$ cat src/rtl/micro_waves_ctrl_gen.sv
// micro_waves_ctrl_gen: microwave controller - keypad BCD time entry, countdown, door interlock, pause/resume, power duty cycling.
// Latency: button/key events act on the edge that samples them; the countdown decrements once every CLK_DIV cycles in COOK.
// Backpressure: none; inputs are sampled every cycle and all outputs are always valid.
//
// Optional feature: define QUICK_START_EN for quick start (start at 0:00 loads 0:30) and +30 s on start while cooking.
// Ports: clk, resetn (async, active-low); startn/stopn/clearn active-low buttons; door_closed (1 = closed);
//        keypad one-hot digit keys; power_key; sec_ones/sec_tens/minutes BCD time; power level;
//        mag_on magnetron enable; done cook-finished flag; state (IDLE=0, COOK=1, PAUSE=2, DONE=3).
module micro_waves_ctrl_gen #(
    parameter int CLK_DIV    = 50_000_000,
    parameter int MIN_DIGITS = 1,
    parameter int PWR_WINDOW = 10
) (
    input  logic                            clk,
    input  logic                            resetn,
    input  logic                            startn,
    input  logic                            stopn,
    input  logic                            clearn,
    input  logic                            door_closed,
    input  logic [9:0]                      keypad,
    input  logic                            power_key,
    output logic [3:0]                      sec_ones,
    output logic [3:0]                      sec_tens,
    output logic [4*MIN_DIGITS-1:0]         minutes,
    output logic [$clog2(PWR_WINDOW+1)-1:0] power,
    output logic                            mag_on,
    output logic                            done,
    output logic [1:0]                      state
);
    localparam int PW = $clog2(PWR_WINDOW + 1);
    localparam int DW = $clog2(CLK_DIV);
    localparam int MW = 4 * MIN_DIGITS;

    typedef enum logic [1:0] {IDLE = 2'd0, COOK = 2'd1, PAUSE = 2'd2, DONE = 2'd3} state_t;

    state_t        st;
    logic [DW-1:0] div_cnt;
    logic [PW-1:0] win_cnt;
    logic          start_q, stop_q, clear_q, pkey_q;
    logic [9:0]    kp_q;

    // Edge detection against the previous sample.
    logic start_ev, stop_ev, clear_ev, pkey_ev, key_ev;
    assign start_ev = start_q & ~startn;
    assign stop_ev  = stop_q & ~stopn;
    assign clear_ev = clear_q & ~clearn;
    assign pkey_ev  = ~pkey_q & power_key;
    // Multi-key words never fire, and since kp_q then holds a non-zero word the keypad must return to 0 first.
    assign key_ev   = (kp_q == 10'd0) && $onehot(keypad);

    logic [3:0] key_val;
    always_comb begin
        key_val = 4'd0;
        for (int i = 0; i < 10; i++) begin
            if (keypad[i]) key_val = 4'(i);
        end
    end

    // Entry shift: minutes move up one digit, sec_tens enters minute digit 0.
    logic [MW-1:0] min_shift;
    always_comb begin
        min_shift = '0;
        min_shift[3:0] = sec_tens;
        for (int i = 1; i < MIN_DIGITS; i++) begin
            min_shift[4*i +: 4] = minutes[4*(i-1) +: 4];
        end
    end

    // One-second decrement with BCD borrow through seconds then minutes.
    logic [3:0]    dec_ones, dec_tens;
    logic [MW-1:0] dec_min;
    logic          dec_borrow;
    always_comb begin
        dec_ones   = sec_ones;
        dec_tens   = sec_tens;
        dec_min    = minutes;
        dec_borrow = 1'b0;
        if (sec_ones != 4'd0) begin
            dec_ones = sec_ones - 4'd1;
        end else if (sec_tens != 4'd0) begin
            dec_tens = sec_tens - 4'd1;
            dec_ones = 4'd9;
        end else begin
            dec_tens   = 4'd5;
            dec_ones   = 4'd9;
            dec_borrow = 1'b1;
            for (int i = 0; i < MIN_DIGITS; i++) begin
                if (dec_borrow) begin
                    if (minutes[4*i +: 4] == 4'd0) begin
                        dec_min[4*i +: 4] = 4'd9;
                    end else begin
                        dec_min[4*i +: 4] = minutes[4*i +: 4] - 4'd1;
                        dec_borrow        = 1'b0;
                    end
                end
            end
        end
    end

    logic dec_zero, time_zero, tick;
    assign dec_zero  = (dec_min == '0) && (dec_tens == 4'd0) && (dec_ones == 4'd0);
    assign time_zero = (minutes == '0) && (sec_tens == 4'd0) && (sec_ones == 4'd0);
    assign tick      = (div_cnt == DW'(CLK_DIV - 1));

`ifdef QUICK_START_EN
    // +30 s: tens digit +3 with carry at 6 into the minutes; add_carry left set after the loop means overflow.
    logic [4:0]    add_tens_sum;
    logic [3:0]    add_tens;
    logic [MW-1:0] add_min;
    logic          add_carry;
    always_comb begin
        add_tens_sum = {1'b0, sec_tens} + 5'd3;
        add_tens     = add_tens_sum[3:0];
        add_carry    = 1'b0;
        if (add_tens_sum >= 5'd6) begin
            add_tens  = 4'(add_tens_sum - 5'd6);
            add_carry = 1'b1;
        end
        add_min = minutes;
        for (int i = 0; i < MIN_DIGITS; i++) begin
            if (add_carry) begin
                if (minutes[4*i +: 4] >= 4'd9) begin
                    add_min[4*i +: 4] = 4'd0;
                end else begin
                    add_min[4*i +: 4] = minutes[4*i +: 4] + 4'd1;
                    add_carry         = 1'b0;
                end
            end
        end
    end
`endif

    always_ff @(posedge clk or negedge resetn) begin
        if (!resetn) begin
            st       <= IDLE;
            sec_ones <= '0;
            sec_tens <= '0;
            minutes  <= '0;
            power    <= PW'(PWR_WINDOW);
            done     <= 1'b0;
            div_cnt  <= '0;
            win_cnt  <= '0;
            start_q  <= 1'b1;
            stop_q   <= 1'b1;
            clear_q  <= 1'b1;
            pkey_q   <= 1'b0;
            kp_q     <= '0;
        end else begin
            start_q <= startn;
            stop_q  <= stopn;
            clear_q <= clearn;
            pkey_q  <= power_key;
            kp_q    <= keypad;
            if (clear_ev) begin
                st       <= IDLE;
                sec_ones <= '0;
                sec_tens <= '0;
                minutes  <= '0;
                done     <= 1'b0;
            end else begin
                case (st)
                    IDLE: begin
                        if (start_ev && !stop_ev) begin
                            if (door_closed && !time_zero) begin
                                st      <= COOK;
                                div_cnt <= '0;
                                win_cnt <= '0;
                            end
`ifdef QUICK_START_EN
                            else if (door_closed) begin
                                sec_tens <= 4'd3;
                                sec_ones <= 4'd0;
                                st       <= COOK;
                                div_cnt  <= '0;
                                win_cnt  <= '0;
                            end
`endif
                        end else if (!stop_ev) begin
                            if (key_ev) begin
                                minutes  <= min_shift;
                                sec_tens <= sec_ones;
                                sec_ones <= key_val;
                            end
                            if (pkey_ev) begin
                                power <= (power <= PW'(1)) ? PW'(PWR_WINDOW) : power - PW'(1);
                            end
                        end
                    end
                    COOK: begin
                        // stop / door open outrank the tick: no decrement on that edge.
                        if (stop_ev || !door_closed) begin
                            st <= PAUSE;
                        end
`ifdef QUICK_START_EN
                        else if (start_ev) begin
                            if (add_carry) begin
                                minutes  <= {MIN_DIGITS{4'd9}};
                                sec_tens <= 4'd9;
                                sec_ones <= 4'd9;
                            end else begin
                                minutes  <= add_min;
                                sec_tens <= add_tens;
                            end
                        end
`endif
                        else if (tick) begin
                            div_cnt  <= '0;
                            win_cnt  <= (win_cnt == PW'(PWR_WINDOW - 1)) ? '0 : win_cnt + PW'(1);
                            sec_ones <= dec_ones;
                            sec_tens <= dec_tens;
                            minutes  <= dec_min;
                            if (dec_zero) begin
                                st   <= DONE;
                                done <= 1'b1;
                            end
                        end else begin
                            div_cnt <= div_cnt + DW'(1);
                        end
                    end
                    PAUSE: begin
                        // Divider and window counter hold; resume continues from the frozen count.
                        if (stop_ev) begin
                            st       <= IDLE;
                            sec_ones <= '0;
                            sec_tens <= '0;
                            minutes  <= '0;
                        end else if (start_ev && door_closed) begin
                            st <= COOK;
                        end
                    end
                    DONE: begin
                        if (stop_ev || !door_closed || start_ev || key_ev || pkey_ev) begin
                            st   <= IDLE;
                            done <= 1'b0;
                        end
                    end
                    default: st <= IDLE;
                endcase
            end
        end
    end

    // Door term is combinational so the magnetron drops in the cycle the door opens.
    assign mag_on = (st == COOK) && door_closed && (win_cnt < power);
    assign state  = st;

endmodule

$ cat config.mk
export PLATFORM = ihp-sg13g2
export DESIGN_NAME = micro_waves_ctrl_gen
export DESIGN_NICKNAME = d
export VERILOG_FILES = /design/src/rtl/micro_waves_ctrl_gen.sv
export SDC_FILE = /design/constraint.sdc
export NUM_CORES = 1
export LEC_CHECK = 0
export ABC_CLOCK_PERIOD_IN_PS = 1900
export BUFFER_PORTS_ARGS = -buffer_cell sg13g2_buf_2
export CORE_UTILIZATION = 60
export DETAILED_ROUTE_END_ITERATION = 7
export PLACE_DENSITY_LB_ADDON = 0.3
export SYNTH_ARGS = -nofsm -noshare
export SYNTH_HDL_FRONTEND = slang
export SYNTH_SLANG_ARGS = --single-unit
$ cat constraint.sdc
create_clock -name clk -period 1.9 [get_ports clk]
set_input_delay 0.19 -clock clk [delete_from_list [all_inputs] [get_ports clk]]
set_output_delay 0.19 -clock clk [all_outputs]
set_load 0.02 [all_outputs]
$ cat ihp-sg13g2_excerpts/config.mk
# From ihp-sg13g2/config.mk (excerpt)
# A value set with ?= is a default, which the design's own settings replace.
export DONT_USE_CELLS += \
sg13g2_lgcp_1 \
sg13g2_sighold \
sg13g2_slgcp_1 \
sg13g2_dfrbp_2
export IO_PLACER_V ?= Metal2
export IO_PLACER_H ?= Metal3
export CORE_MARGIN ?= 17.5
export PLACE_DENSITY ?= 0.65
export MIN_ROUTING_LAYER    ?= Metal2
export MAX_ROUTING_LAYER    ?= Metal5
$ cat ihp-sg13g2_excerpts/tech.lef
# From ihp-sg13g2/lef/sg13g2_tech.lef (excerpt)
LAYER Metal1
  TYPE ROUTING ;
  DIRECTION HORIZONTAL ;
  PITCH 0.42 ;
  WIDTH 0.16 ;
END Metal1
LAYER Metal2
  TYPE ROUTING ;
  DIRECTION VERTICAL ;
  PITCH 0.48 ;
  WIDTH 0.20 ;
END Metal2
LAYER Metal3
  TYPE ROUTING ;
  DIRECTION HORIZONTAL ;
  PITCH 0.42 ;
  WIDTH 0.20 ;
END Metal3
LAYER Metal4
  TYPE ROUTING ;
  DIRECTION VERTICAL ;
  PITCH 0.48 ;
  WIDTH 0.20 ;
END Metal4
LAYER Metal5
  TYPE ROUTING ;
  DIRECTION HORIZONTAL ;
  PITCH 0.42 ;
  WIDTH 0.20 ;
END Metal5
# From ihp-sg13g2/lef/sg13g2_stdcell.lef (excerpt)
SITE CoreSite
  CLASS CORE ;
  SIZE 0.48 BY 3.78 ;
END CoreSite
$ cat ihp-sg13g2_excerpts/setRC.tcl
# From ihp-sg13g2/setRC.tcl (excerpt)
# kohm/um and pF/um, for estimates until the routed wires are extracted.
set_layer_rc -layer Metal2 -resistance 2.53519E-03 -capacitance 1.69121E-04
set_layer_rc -layer Metal3 -resistance 1.54329E-03 -capacitance 1.82832E-04
set_layer_rc -layer Metal4 -resistance 6.31424E-04 -capacitance 1.66454E-04
set_layer_rc -layer Metal5 -resistance 6.84051E-04 -capacitance 8.57431E-05
set_wire_rc -signal -resistance 2.07259E-03 -capacitance 1.73072E-04
set_wire_rc -clock -resistance 2.48603E-03 -capacitance 1.44812E-04
$ cat ihp-sg13g2_excerpts/cells.lib
/* Parts of the Liberty data used for synthesis and timing (excerpt, values as in the source).
   Cells: for some kinds of gate, the type with the most total area after synthesis of the first
   run. Some cells of the worst setup path after layout of the first run are included. Delay tables
   are given for some arcs of that path. Of an arc's conditions, only those that set its delay on
   the path are kept. Other cells, attributes and tables are omitted. */
/* ihp-sg13g2/lib/sg13g2_stdcell_typ_1p20V_25C.lib */
library (sg13g2_stdcell_typ_1p20V_25C) {
  delay_model : table_lookup;
  capacitive_load_unit (1,pf);
  leakage_power_unit : "1pW";
  time_unit : "1ns";
  voltage_unit : "1V";
  nom_temperature : 25;
  nom_voltage : 1.2;
  operating_conditions (sg13g2_stdcell_typ_1p20V_25C) {
    process : 1;
    temperature : 25;
    voltage : 1.2;
  }
  lu_table_template (TIMING_DELAY_7x7ds1) {
    variable_1 : input_net_transition;
    variable_2 : total_output_net_capacitance;
  }
  cell (sg13g2_dfrbpq_1) {
    area : 48.9888;
    cell_leakage_power : 510.516;
    pin (Q) {
      direction : "output";
      function : "IQ";
    }
    pin (CLK) {
      direction : "input";
      capacitance : 0.00276968;
      rise_capacitance : 0.00296935;
      fall_capacitance : 0.00253673;
    }
    pin (D) {
      direction : "input";
      capacitance : 0.00141962;
      rise_capacitance : 0.00140953;
      fall_capacitance : 0.00142972;
    }
    pin (RESET_B) {
      direction : "input";
      capacitance : 0.00508666;
      rise_capacitance : 0.00509659;
      fall_capacitance : 0.00507838;
    }
    ff (IQ,IQN) {
      clear : "RESET_B'";
      clocked_on : "CLK";
      next_state : "D";
    }
  }
  cell (sg13g2_dlygate4sd3_1) {
    area : 16.3296;
    pin (X) {
      direction : "output";
      function : "A";
      timing () {
        related_pin : "A";
        timing_sense : positive_unate;
        timing_type : combinational;
        cell_rise (TIMING_DELAY_7x7ds1) {
          index_1 ("0.0186, 0.0966, 0.174, 0.3294, 0.6408, 1.263, 2.5074");
          index_2 ("0.001, 0.0234, 0.039, 0.0648, 0.108, 0.18, 0.3");
          values ( \
            "0.345051, 0.422955, 0.467798, 0.540285, 0.660611, 0.859992, 1.19218", \
            "0.385669, 0.463611, 0.508373, 0.581009, 0.70106, 0.900757, 1.23277", \
            "0.415674, 0.493533, 0.53849, 0.610883, 0.731079, 0.930462, 1.26296", \
            "0.461351, 0.539393, 0.584227, 0.656789, 0.776793, 0.976513, 1.30874", \
            "0.528205, 0.60632, 0.651133, 0.723748, 0.843957, 1.04332, 1.37549", \
            "0.623385, 0.701443, 0.746487, 0.818748, 0.938895, 1.13876, 1.4709", \
            "0.743936, 0.822147, 0.867085, 0.939523, 1.05976, 1.25922, 1.59155" \
          );
        }
      }
    }
    pin (A) {
      direction : "input";
      capacitance : 0.00150175;
      rise_capacitance : 0.00148316;
      fall_capacitance : 0.00152035;
    }
  }
  cell (sg13g2_nor2_1) {
    area : 7.2576;
    cell_leakage_power : 82.9235;
    pin (Y) {
      direction : "output";
      function : "!(A+B)";
    }
    pin (A) {
      direction : "input";
      capacitance : 0.00304068;
      rise_capacitance : 0.00301218;
      fall_capacitance : 0.00306918;
    }
    pin (B) {
      direction : "input";
      capacitance : 0.00291906;
      rise_capacitance : 0.00299277;
      fall_capacitance : 0.00284534;
    }
  }
  cell (sg13g2_o21ai_1) {
    area : 9.072;
    cell_leakage_power : 126.64;
    pin (Y) {
      direction : "output";
      function : "!((A1+A2)*B1)";
    }
    pin (A1) {
      direction : "input";
      capacitance : 0.00337155;
      rise_capacitance : 0.00346418;
      fall_capacitance : 0.00327892;
    }
    pin (A2) {
      direction : "input";
      capacitance : 0.0033406;
      rise_capacitance : 0.00352754;
      fall_capacitance : 0.00315366;
    }
    pin (B1) {
      direction : "input";
      capacitance : 0.00320963;
      rise_capacitance : 0.00329962;
      fall_capacitance : 0.00311964;
    }
  }
  cell (sg13g2_xor2_1) {
    area : 14.5152;
    pin (X) {
      direction : "output";
      function : "(A^B)";
      timing () {
        related_pin : "A";
        timing_sense : positive_unate;
        timing_type : combinational;
        when : "!B";
        cell_rise (TIMING_DELAY_7x7ds1) {
          index_1 ("0.0186, 0.0966, 0.174, 0.3294, 0.6408, 1.263, 2.5074");
          index_2 ("0.001, 0.0234, 0.039, 0.0648, 0.108, 0.18, 0.3");
          values ( \
            "0.0718354, 0.20564, 0.296091, 0.445045, 0.694123, 1.10901, 1.8009", \
            "0.108702, 0.241829, 0.332504, 0.481608, 0.731002, 1.14627, 1.83807", \
            "0.133612, 0.266107, 0.356604, 0.505868, 0.755481, 1.17018, 1.86198", \
            "0.170334, 0.302101, 0.392365, 0.541445, 0.790967, 1.2063, 1.8977", \
            "0.222817, 0.356297, 0.446345, 0.594935, 0.844276, 1.25952, 1.95092", \
            "0.293503, 0.432867, 0.521934, 0.669898, 0.91868, 1.33356, 2.0253", \
            "0.387629, 0.541088, 0.629822, 0.776436, 1.02483, 1.43892, 2.13028" \
          );
        }
      }
    }
    pin (A) {
      direction : "input";
      capacitance : 0.00574527;
      rise_capacitance : 0.00581365;
      fall_capacitance : 0.00567688;
    }
    pin (B) {
      direction : "input";
      capacitance : 0.00513561;
      rise_capacitance : 0.00521677;
      fall_capacitance : 0.00505445;
    }
  }
}
# [Yosys cells after proc, flatten, opt, wreduce, memory -nomap -nowiden]
# Index checks and enable logic that the tools add are counted.
[totals] rom_bits=0 elab_cells=165 n_memories=0 out_inout_bits=20 reg_bits=63 mem_bits_rw=0 latch_bits=0
[classes] reduce_logical=36 magnitude_cmp=2 bitwise=11 n_addsub=15 shift=0 eq_ne=23 n_mux=65 n_div=0 mul=0
[ops] op="$mux 4" count=38
[ops] op="$mux 26" count=4
[ops] op="$pmux 26 s2" count=1
[ops] op="$pmux 4 s3" count=3
[ops] op="$ne 3x3->1 const B" count=10
[ops] op="$add 26x1->26 const B" count=1
[ops] op="$eq 26x26->1 const B" count=1
[ops] op="$logic_not 4->1" count=6
[ops] op="$mux 2" count=10
[ops] op="$sub 4x1->4 const B" count=4
[ops] op="$reduce_and 5->1" count=3
[ops] op="$ne 4x4->1 const B" count=3
[ops] op="$reduce_and 6->1" count=2
[ops] op="$reduce_bool 4->1" count=3
[ops] op="$add 1x1->2" count=5
[ops] op="$logic_and 1x1->1" count=10
[ops] op="$logic_not 10->1" count=1
[ops] op="$ne 2x2->1 const B" count=4
[ops] op="$pmux 2 s4" count=1
[ops] op="$pmux 4 s2" count=1
[ops] op="$not 1->1" count=7
[ops] op="$reduce_and 7->1" count=1
[ops] op="$add 2x2->3" count=2
[ops] op="$mux 1" count=6
[ops] op="other kinds (16)" count=25

# [Logic depth before layout (Yosys ltp)]
# Gate-level depths: netlist of the first run.
[depth] word_depth=14 depth_mapped=12 ltp_nobuf=7

# [Worst setup path before layout of the first run]
# OpenSTA, ideal clock, no wires.
[synth_path] path_kind="register -> register" from="reg div_cnt[0]" to="reg div_cnt[20]" path_stages_with_launch=13 path_buffers=5 t_required_ns=1.780 synth_period_minus_slack_ns=1.528 path_slack_ns=0.372 t_arrival_ns=1.408 path_cell_list="dfrbpq_1 > buf_8 > and4_1 > buf_2 > and3_1 > buf_2 > and4_1 > buf_2 > nand3_1 > buf_2 > nor4_1 > xnor2_1 > nor2_1"
[synth_via] elab_chain_len=4
[synth_lines] item="start, declared" line_no="37" source="logic [DW-1:0] div_cnt;"
[synth_lines] item="start signal, assigned" line_no="217" source="div_cnt <= div_cnt + DW'(1);"
[synth_lines] item="$add 26x1->26 / $eq 26x26->1 (equally long branches)" line_no="217, 103"
[synth_lines] item="$mux 26 (*)" line_no="206" source="else if (tick) begin"
[synth_lines] item="$mux 26 (*)" line_no="191" source="if (stop_ev || !door_closed) begin"
[synth_lines] item="$pmux 26 s2 (*)" line_no="161" source="case (st)"
# Mark *: on every way between the ends. The rest lies on a longest branch, timed or not. The select of a mux whose other input is x is not followed.
# A chain may end at the register's enable or synchronous reset.

# [Final worst setup path of the first run]
[layout_path] from="in keypad[1]" to="reg minutes[2]"
[layout_via] elab_chain_len=8
[layout_lines] item="start, declared" line_no="20" source="input logic [9:0] keypad,"
[layout_lines] item="$add 1x1->2 (implied by the code)" line_no="49" source="assign key_ev = (kp_q == 10'd0) && $onehot(keypad);"
[layout_lines] item="$add 2x2->3 (implied by the code)" line_no="49"
[layout_lines] item="$add 3x3->4 (implied by the code)" line_no="49"
[layout_lines] item="$add 4x2->4 (implied by the code)" line_no="49"
[layout_lines] item="$eq 4x1->1" line_no="49"
[layout_lines] item="$logic_and 1x1->1" line_no="49"
[layout_lines] item="$ne 3x3->1 (no source line)"
[layout_lines] item="$reduce_and 7->1 (no source line)"
[layout_lines] item="end signal, assigned" line_no="180" source="minutes <= min_shift;"
[layout_lines] item="end signal, assigned" line_no="211" source="minutes <= dec_min;"
[layout_lines] item="end, declared" line_no="24" source="output logic [4*MIN_DIGITS-1:0] minutes,"
# No other way between the ends.

# [Use of the excerpt's cells after synthesis of the first run]
[synth_cell_usage] lib_cell="dfrbpq_1" count=63 area_um2=3086.3
[synth_cell_usage] lib_cell="o21ai_1" count=55 area_um2=499.0
[synth_cell_usage] lib_cell="nor2_1" count=62 area_um2=450.0
[synth_cell_usage] lib_cell="xor2_1" count=9 area_um2=130.6
[synth_cell_usage] lib_cell="other types (28)" count=294 area_um2=2926.2
[synth_cell_usage] lib_cell="all cells" count=483 area_um2=7092.1

# [Slew, load and delay along the final worst setup path of the first run]
# Loads are pin plus wire capacitance. Wire resistance can move a delay away from a plain table lookup.
[layout_launch] path_kind="input -> register" port_arrival_ns=0.1900
[layout_path_arcs] lib_cell="dlygate4sd3_1" arc="A to X" edge_in_out="rise to rise" wire_delay_in_ns=0.0000 input_transition_ns=0.0000 output_load_pF=0.0035 cell_delay_ns=0.3440 t_out_ns=0.5340
[layout_path_arcs] lib_cell="buf_2" arc="A to X" edge_in_out="rise to rise" wire_delay_in_ns=0.0000 input_transition_ns=0.0362 output_load_pF=0.0220 cell_delay_ns=0.0966 t_out_ns=0.6306
[layout_path_arcs] lib_cell="xor2_1" arc="A to X" edge_in_out="rise to rise" wire_delay_in_ns=0.0003 input_transition_ns=0.0548 output_load_pF=0.0255 cell_delay_ns=0.2347 t_out_ns=0.8656
[layout_path_arcs] lib_cell="xnor2_1" arc="B to Y" edge_in_out="rise to rise" wire_delay_in_ns=0.0002 input_transition_ns=0.2312 output_load_pF=0.0186 cell_delay_ns=0.2362 t_out_ns=1.1020
[layout_path_arcs] lib_cell="xor2_1" arc="A to X" edge_in_out="rise to fall" wire_delay_in_ns=0.0002 input_transition_ns=0.2061 output_load_pF=0.0039 cell_delay_ns=0.1135 t_out_ns=1.2157
[layout_path_arcs] lib_cell="a221oi_1" arc="B2 to Y" edge_in_out="fall to rise" wire_delay_in_ns=0.0000 input_transition_ns=0.0693 output_load_pF=0.0113 cell_delay_ns=0.2185 t_out_ns=1.4342
[layout_path_arcs] lib_cell="a221oi_1" arc="B2 to Y" edge_in_out="rise to fall" wire_delay_in_ns=0.0001 input_transition_ns=0.2025 output_load_pF=0.0092 cell_delay_ns=0.1492 t_out_ns=1.5835
[layout_path_arcs] lib_cell="buf_1" arc="A to X" edge_in_out="fall to fall" wire_delay_in_ns=0.0001 input_transition_ns=0.1167 output_load_pF=0.0371 cell_delay_ns=0.1780 t_out_ns=1.7616
[layout_path_arcs] lib_cell="o21ai_1" arc="A2 to Y" edge_in_out="fall to rise" wire_delay_in_ns=0.0007 input_transition_ns=0.1206 output_load_pF=0.0066 cell_delay_ns=0.1366 t_out_ns=1.8989
[layout_path_arcs] lib_cell="nand3_1" arc="C to Y" edge_in_out="rise to fall" wire_delay_in_ns=0.0001 input_transition_ns=0.1106 output_load_pF=0.0031 cell_delay_ns=0.0991 t_out_ns=1.9981
[layout_path_end] t_arrival_ns=1.9982 t_required_ns=2.1060 path_slack_ns=0.1078

==> flow_summary.yaml, run 1 <==
detailed_routing:
  drt-total-wl_mm: 13.6
  drtIter0Drc: 321
  wire_per_inst_um: 24.4
  drc_errors: 0
  dr.pass1.iters: 4
  vias: 3726
  viasPerCell: 6.68
  drtAntennaViolNets: 0
sta:
  drv_fanout: 1
  min_period_ns: 1.79
  fin_ws_ns: 0.108
  tightest_slew_ns: 0.371
  holdWs_ns: 0.0528
  finalCritPeriodShare_pct: 94.3
  finClkSkew_ns: 0.00854
  drv_slew: 0
  setup_violations: 0
  max-slew-margin-rel_pct: 85.2
  finalHoldViolations: 0
  fmax_ghz: 0.558
floorplanning:
  rows: 28
  start_util_pct: 62.0
  taps: 0
  core_sq_um: 11400
  die_area_sq_um: 20700
  die_w_um: 144
  fp.dieH_um: 144
  io-pin-count: 37
clock_tree:
  root_buffer: "buf_4"
  cts_tree: "built"
  clk_path_buf_depth: 2
  clk_pin_slew_ns: 0.03
  cts_buffers: 17
  clock-sinks: 63
  cts_htree_levels: 4
  insertion_delay_ns: 0.34
  postCtsResizedCells: 0
synthesis:
  synth-seq-cells: 63
  yosysWarnings: 1
  syn_area_per_cell_sq_um: 14.7
  mappedNetlistNets: 500
  synth.distinct_cells: 32
  ys_seq_area_share_pct: 43.5
  synthCells: 483
  ys.flop_type: "dfrbpq_1"
  netlist_area_sq_um: 7090
global_route:
  track_usage_pct: 9.57
  antenna_found_initial: 0
  grt_max_degree: 17
  grt_pass1_vias: 3657
  grt_overflow_total: 0
  grt_pass1_wl_mm: 22.4
critical_path:
  cp_num_buf_inv: 3
  crit_chain: "dlygate4sd3_1 > buf_2 > xor2_1 > xnor2_1 > xor2_1 > a221oi_1 > a221oi_1 > buf_1 > o21ai_1 > nand3_1"
  worst-endpoint-arrival_ns: 2.00
  crit_fanout: 8
  criticalPathCategory: "input pin to flop"
  worstSetupStartpointType: "input pin"
  slowest_delay_ns: 0.34
  critPathCaptureType: "flop"
  crit_required_ns: 2.11
  cp_top_family: "buffers and inverters"
  critPathSlowestCell: "dlygate4sd3_1"
  path_depth: 10
  reg2reg_depth: 7
placed_design:
  port_buffers: 36
  placed_area_sq_um: 7360
  dp.final_hpwl_mm: 10.0
  place_ws_ns: 0.156
  gp_congestion: 0.487
power:
  p_switching_mw: 1.38
  powerDensity_nw_per_um2: 579
  p_total_mw: 4.64
  combinationalPowerShare_pct: 29.2
  seqPwrFrac_pct: 49.0
  ir_drop_mv: 5.71
  pwr-share-clk_pct: 21.8
  intPower_mw: 3.26
  p_leak_nw: 262
  swShare_pct: 29.7
worst_hold_path:
  hold_class: "input pin to asynchronous set/reset pin"
layout:
  final_util_pct: 70.1
  final-seq-area_sq_um: 3090
  antenna_cells: 0
  final_area_sq_um: 8010
  area_delta_synth_final_pct: 12.9
  multiInputGateArea_sq_um: 3540
  fillers: 540
  drive_gt1_share_pct: 10.6
  nNetsFinal: 576
status:
  outcome: "finished, violations left"
  violations: "max-fanout violations"
flow_run:
  drv_cap: 0
==> power by group through the flow <==
stage | Clock (mW) | Combinational [mW] | Sequential (mW)
after floorplan | 0 | 0.930 | 2.29
after global placement | 0 | 1.27 | 2.28
after detailed placement | 0 | 1.31 | 2.29
after CTS | 1.02 | 1.34 | 2.27
after global routing | 1.08 | 1.49 | 2.30
final | 1.01 | 1.36 | 2.27
==> worst paths after layout <==
check,startpoint,endpoint,slack [ns]
worst max register to register,div_cnt[0],minutes[2],0.16
worst min-delay path,resetn,div_cnt[15],0.05
worst max-delay path,keypad[1],minutes[2],0.11
worst min register to register,done,done,0.31
max in group asynchronous,resetn,sec_tens[0],1.29
min in group clk,door_closed,state[0],0.23
==> synthesized netlist by cell type (5+ instances only) <==
| library cell | number | area share [%] |
|---|---|---|
| dfrbpq_1 | 63 | 44 |
| nor2_1 | 62 | 6.3 |
| o21ai_1 | 55 | 7.0 |
| nand2_1 | 33 | 3.4 |
| nand3_1 | 30 | 3.8 |
| a21oi_1 | 24 | 3.1 |
| inv_1 | 24 | 1.8 |
| nand4_1 | 19 | 2.9 |
| buf_1 | 17 | 1.7 |
| nand2b_1 | 15 | 1.9 |
| nor3_1 | 14 | 1.8 |
| xnor2_1 | 14 | 2.9 |
| a22oi_1 | 11 | 1.7 |
| and2_1 | 10 | 1.3 |
| buf_2 | 10 | 1.3 |
| xor2_1 | 9 | 1.8 |
| a21o_1 | 8 | 1.4 |
| nor2b_1 | 8 | 1.0 |
| nor4_1 | 8 | 1.2 |
| or2_1 | 8 | 1.0 |
| a221oi_1 | 6 | 1.2 |
| and4_1 | 6 | 1.2 |
| mux2_1 | 6 | 1.5 |
| buf_4 | 5 | 1.0 |
==> layer usage <==
metal / wire length [um] / global-route usage, %
Metal2: 6910 / 24.0
Metal3: 5970 / 14.8
Metal4: 719 / 0.565
Metal5: 0 / 0
==> layout make-up <==
class	instances	area share [%]
Clock buffer	17	4.89
Clock inverter	1	0.0680
Inverter	24	1.63
Multi-Input combinational cell	362	44.2
Sequential cell	63	38.5
Timing Repair Buffer	91	10.6
==> kinds of logic (layout without fill, tap and decap cells) <==
group,Yosys count,count (layout),synth area share [%]
xor+xnor,23,23,4.71
compound gates,105,105,14.7
flops,63,63,43.5
buf+inv,58,133,6.55
simple gates,228,228,29.0
mux,6,6,1.54
==> flip-flops by register name (all words and copies together) (netlist names) <==
| signal | count |
|---|---|
| minutes | 4 |
| sec_ones | 4 |
| win_cnt | 4 |
| clear_q | 1 |
| start_q | 1 |
| done | 1 |
| pkey_q | 1 |
| power | 4 |
| state | 2 |
| stop_q | 1 |
| div_cnt | 26 |
| sec_tens | 4 |
| kp_q | 10 |
==> per-stage QoR <==
| stage | setup TNS [ns] | std cells |
|---|---|---|
| 2_1_floorplan | 0 | 483 |
| 3_3_place_gp | 0 | 523 |
| 3_5_place_dp | 0 | 523 |
| 4_1_cts | 0 | 555 |
| 5_1_grt | -0.0551 | 558 |
| 6_report | 0 | 558 |
==> layout by cell type (no fill, tap or decap), drive strengths merged, types with 6 or more instances in the layout <==
cell / netlist / routed
mux2: 6 / 6
nor3: 14 / 14
inv: 24 / 25
dfrbpq: 63 / 63
a21o: 8 / 8
nor2: 63 / 63
and2: 10 / 10
a221oi: 6 / 6
nand4: 19 / 19
dlygate4sd3: 0 / 14
nor2b: 8 / 8
a21oi: 25 / 25
or2: 8 / 8
nor4: 10 / 10
a22oi: 11 / 11
xor2: 9 / 9
nand3: 30 / 30
o21ai: 55 / 55
nand2: 33 / 33
nand2b: 15 / 15
and4: 6 / 6
xnor2: 14 / 14
buf: 34 / 94
==> what timing repair did <==
item                                    in CTS  in global routing
hold buffers                                14                  0
setup buffers                                0                  3
hold endpoints to repair                    14                  0
endpoints found under the setup margin       0                  5
No activity file was read; power rests on OpenSTA's default activity.
==> inputs of run 2 (changes only) <==
Settings changed: CORE_UTILIZATION 60 to 51, PLACE_DENSITY set to 0.7, PLACE_DENSITY_LB_ADDON 0.3 to not set.
==> run 2 against run 1 <==
- the run still ends with max-fanout violations unresolved
- clock-buffer cell count unchanged
- design area decreased by 0.23%
- utilization decreased by 10 points
- clock skew decreased by 0.0037 ns
- maximum frequency increased by 1.3%
- global-route usage decreased by 1.5 points
- wire length decreased by 2.4%
- total power decreased by 0.56%
- largest power group unchanged
==> flow_summary.yaml, run 2 (same netlist as run 1, synthesis figures left out) <==
detailed_routing:
  drt-total-wl_mm: 13.3
  dr.pass1.iters: 5
  viasPerCell: 6.64
  drc_errors: 0
  wl_metal2_mm: 6.59
  drtAntennaViolNets: 0
  wire_per_inst_um: 23.9
  drtIter0Drc: 244
  vias: 3684
  wl_metal3_mm: 6.12
  metal4_length_um: 563
floorplanning:
  taps: 0
  start_util_pct: 53.2
  die_area_sq_um: 23400
  rows: 30
  io-pin-count: 37
  die_w_um: 153
  fp.dieH_um: 153
  core_sq_um: 13300
sta:
  setup_tns_ns: 0
  drv_fanout: 1
  finClkSkew_ns: 0.00487
  max-slew-margin-rel_pct: 86.2
  min_period_ns: 1.77
  rsz0062_at_grt: "no"
  drv_slew: 0
  finalCritPeriodShare_pct: 93.2
  fmax_ghz: 0.565
  tightest_slew_ns: 0.346
  finalHoldViolations: 0
  setup_violations: 0
clock_tree:
  postCtsResizedCells: 0
  cts_htree_levels: 4
  cts_buffers: 17
  clk_path_buf_depth: 2
  clock-sinks: 63
  insertion_delay_ns: 0.33
  clk_pin_slew_ns: 0.03
  root_buffer: "buf_4"
  cts_tree: "built"
critical_path:
  critPathCaptureType: "flop"
  criticalPathCategory: "input pin to flop"
  rr_startpoint: "div_cnt[0]"
  worstSetupStartpointType: "input pin"
  worst-endpoint-arrival_ns: 1.99
  crit_fanout: 5
  crit_required_ns: 2.12
  startpoint: "keypad[0]"
layout:
  final_common_cell: "dfrbpq_1"
  final_cell_mix: "dfrbpq_1 (63), nor2_1 (62), o21ai_1 (55)"
  nNetsFinal: 573
  top_regs: "div_cnt x26, kp_q x10"
  area_delta_synth_final_pct: 12.7
  drive_gt1_share_pct: 11.0
  top_register: "div_cnt"
  largest_reg_flops: 26
  antenna_cells: 0
global_route:
  grt_pass1_wl_mm: 22.1
  antenna_found_initial: 0
  grt_overflow_total: 0
  grt_pass1_vias: 3690
  track_usage_pct: 8.05
  grt_max_degree: 17
power:
  combinationalPowerShare_pct: 28.9
  swShare_pct: 29.3
  p_leak_nw: 376
  ir_drop_mv: 12.7
  p_switching_mw: 1.35
  powerDensity_nw_per_um2: 577
  intPower_mw: 3.26
  seqPwrFrac_pct: 49.3
  p_total_mw: 4.61
  pwr-share-clk_pct: 21.9
status:
  violations: "max-fanout violations"
  outcome: "finished, violations left"
placed_design:
  gp_congestion: 0.463
  port_buffers: 36
  dp.final_hpwl_mm: 9.78
flow_run:
  drv_cap: 0
worst_hold_path:
  hold_class: "input pin to asynchronous set/reset pin"
run 2: cell types whose count changed in the layout (fill, tap and decap cells not counted):
cell   before  now
buf_1      41   36
buf_2      36   38
run 2: area by class of cell:
type                            instances  area [sq um]
Clock inverter                          1          5.44
Inverter                               24           131
Timing Repair Buffer                   88           835
Multi-Input combinational cell        362          3540
Clock buffer                           17           392
Sequential cell                        63          3090
Fill cell                             712          5350
run 2: per-stage QoR:
| stage | cell area, sq um | setup WS, ns | instances | utilization [%] | hold WS [ns] |
|---|---|---|---|---|---|
| after detailed placement | 7350 | 0.135 | 521 | 55.1 | 0.288 |
| after CTS | 7980 | 0.126 | 553 | 59.8 | 0.0722 |
| after floorplan | 7090 | 0.372 | 483 | - | 0.222 |
| after global placement | 7350 | 0.222 | 521 | 55.1 | 0.289 |
| after global routing | 7990 | 0.00547 | 555 | 59.9 | 0.0725 |
| final | 7990 | 0.130 | 555 | 59.9 | 0.0859 |
run 2: power by group through the flow:
stage / registers (mW) / logic, mW / clock network, mW
3_5_place_dp: 2.29 / 1.29 / 0
6_report: 2.27 / 1.33 / 1.01
3_3_place_gp: 2.28 / 1.28 / 0
2_1_floorplan: 2.29 / 0.930 / 0
5_1_grt: 2.30 / 1.50 / 1.09
4_1_cts: 2.27 / 1.33 / 1.03
run 2: layer usage:
| metal | global-route usage [%] | vias to the layer above | part of all wire (%) |
|---|---|---|---|
| Metal1 | - | 1878 | - |
| Metal2 | 20.0 | 1680 | 50 |
| Metal3 | 12.8 | 124 | 46 |
| Metal4 | 0.195 | 2 | 4.2 |
| Metal5 | 0 | - | 0.023 |
run 2: what timing repair did:
item,in CTS,in global routing
hold endpoints to repair,14,0
hold buffers,14,0
setup buffers,0,2
setup endpoints to repair,0,9
run 2: path summary, 6_finish.rpt:
check | depth (start not counted) | slack (ns) | to
min | 1 | 0.09 | div_cnt[23]
max | 10 | 0.13 | state[1]
max in group asynchronous | 3 | 1.27 | kp_q[1]
min reg2reg | 2 | 0.30 | done
min in group clk | 5 | 0.23 | state[1]
max reg2reg | 7 | 0.17 | minutes[3]
run 2: worst max-delay path, cell delays in order:
cell,delay [ns]
dlygate4sd3_1,0.36
buf_2,0.09
xor2_1,0.22
xnor2_1,0.22
xor2_1,0.16
a221oi_1,0.11
buf_1,0.12
a221oi_1,0.27
a21oi_1,0.12
a21o_1,0.12
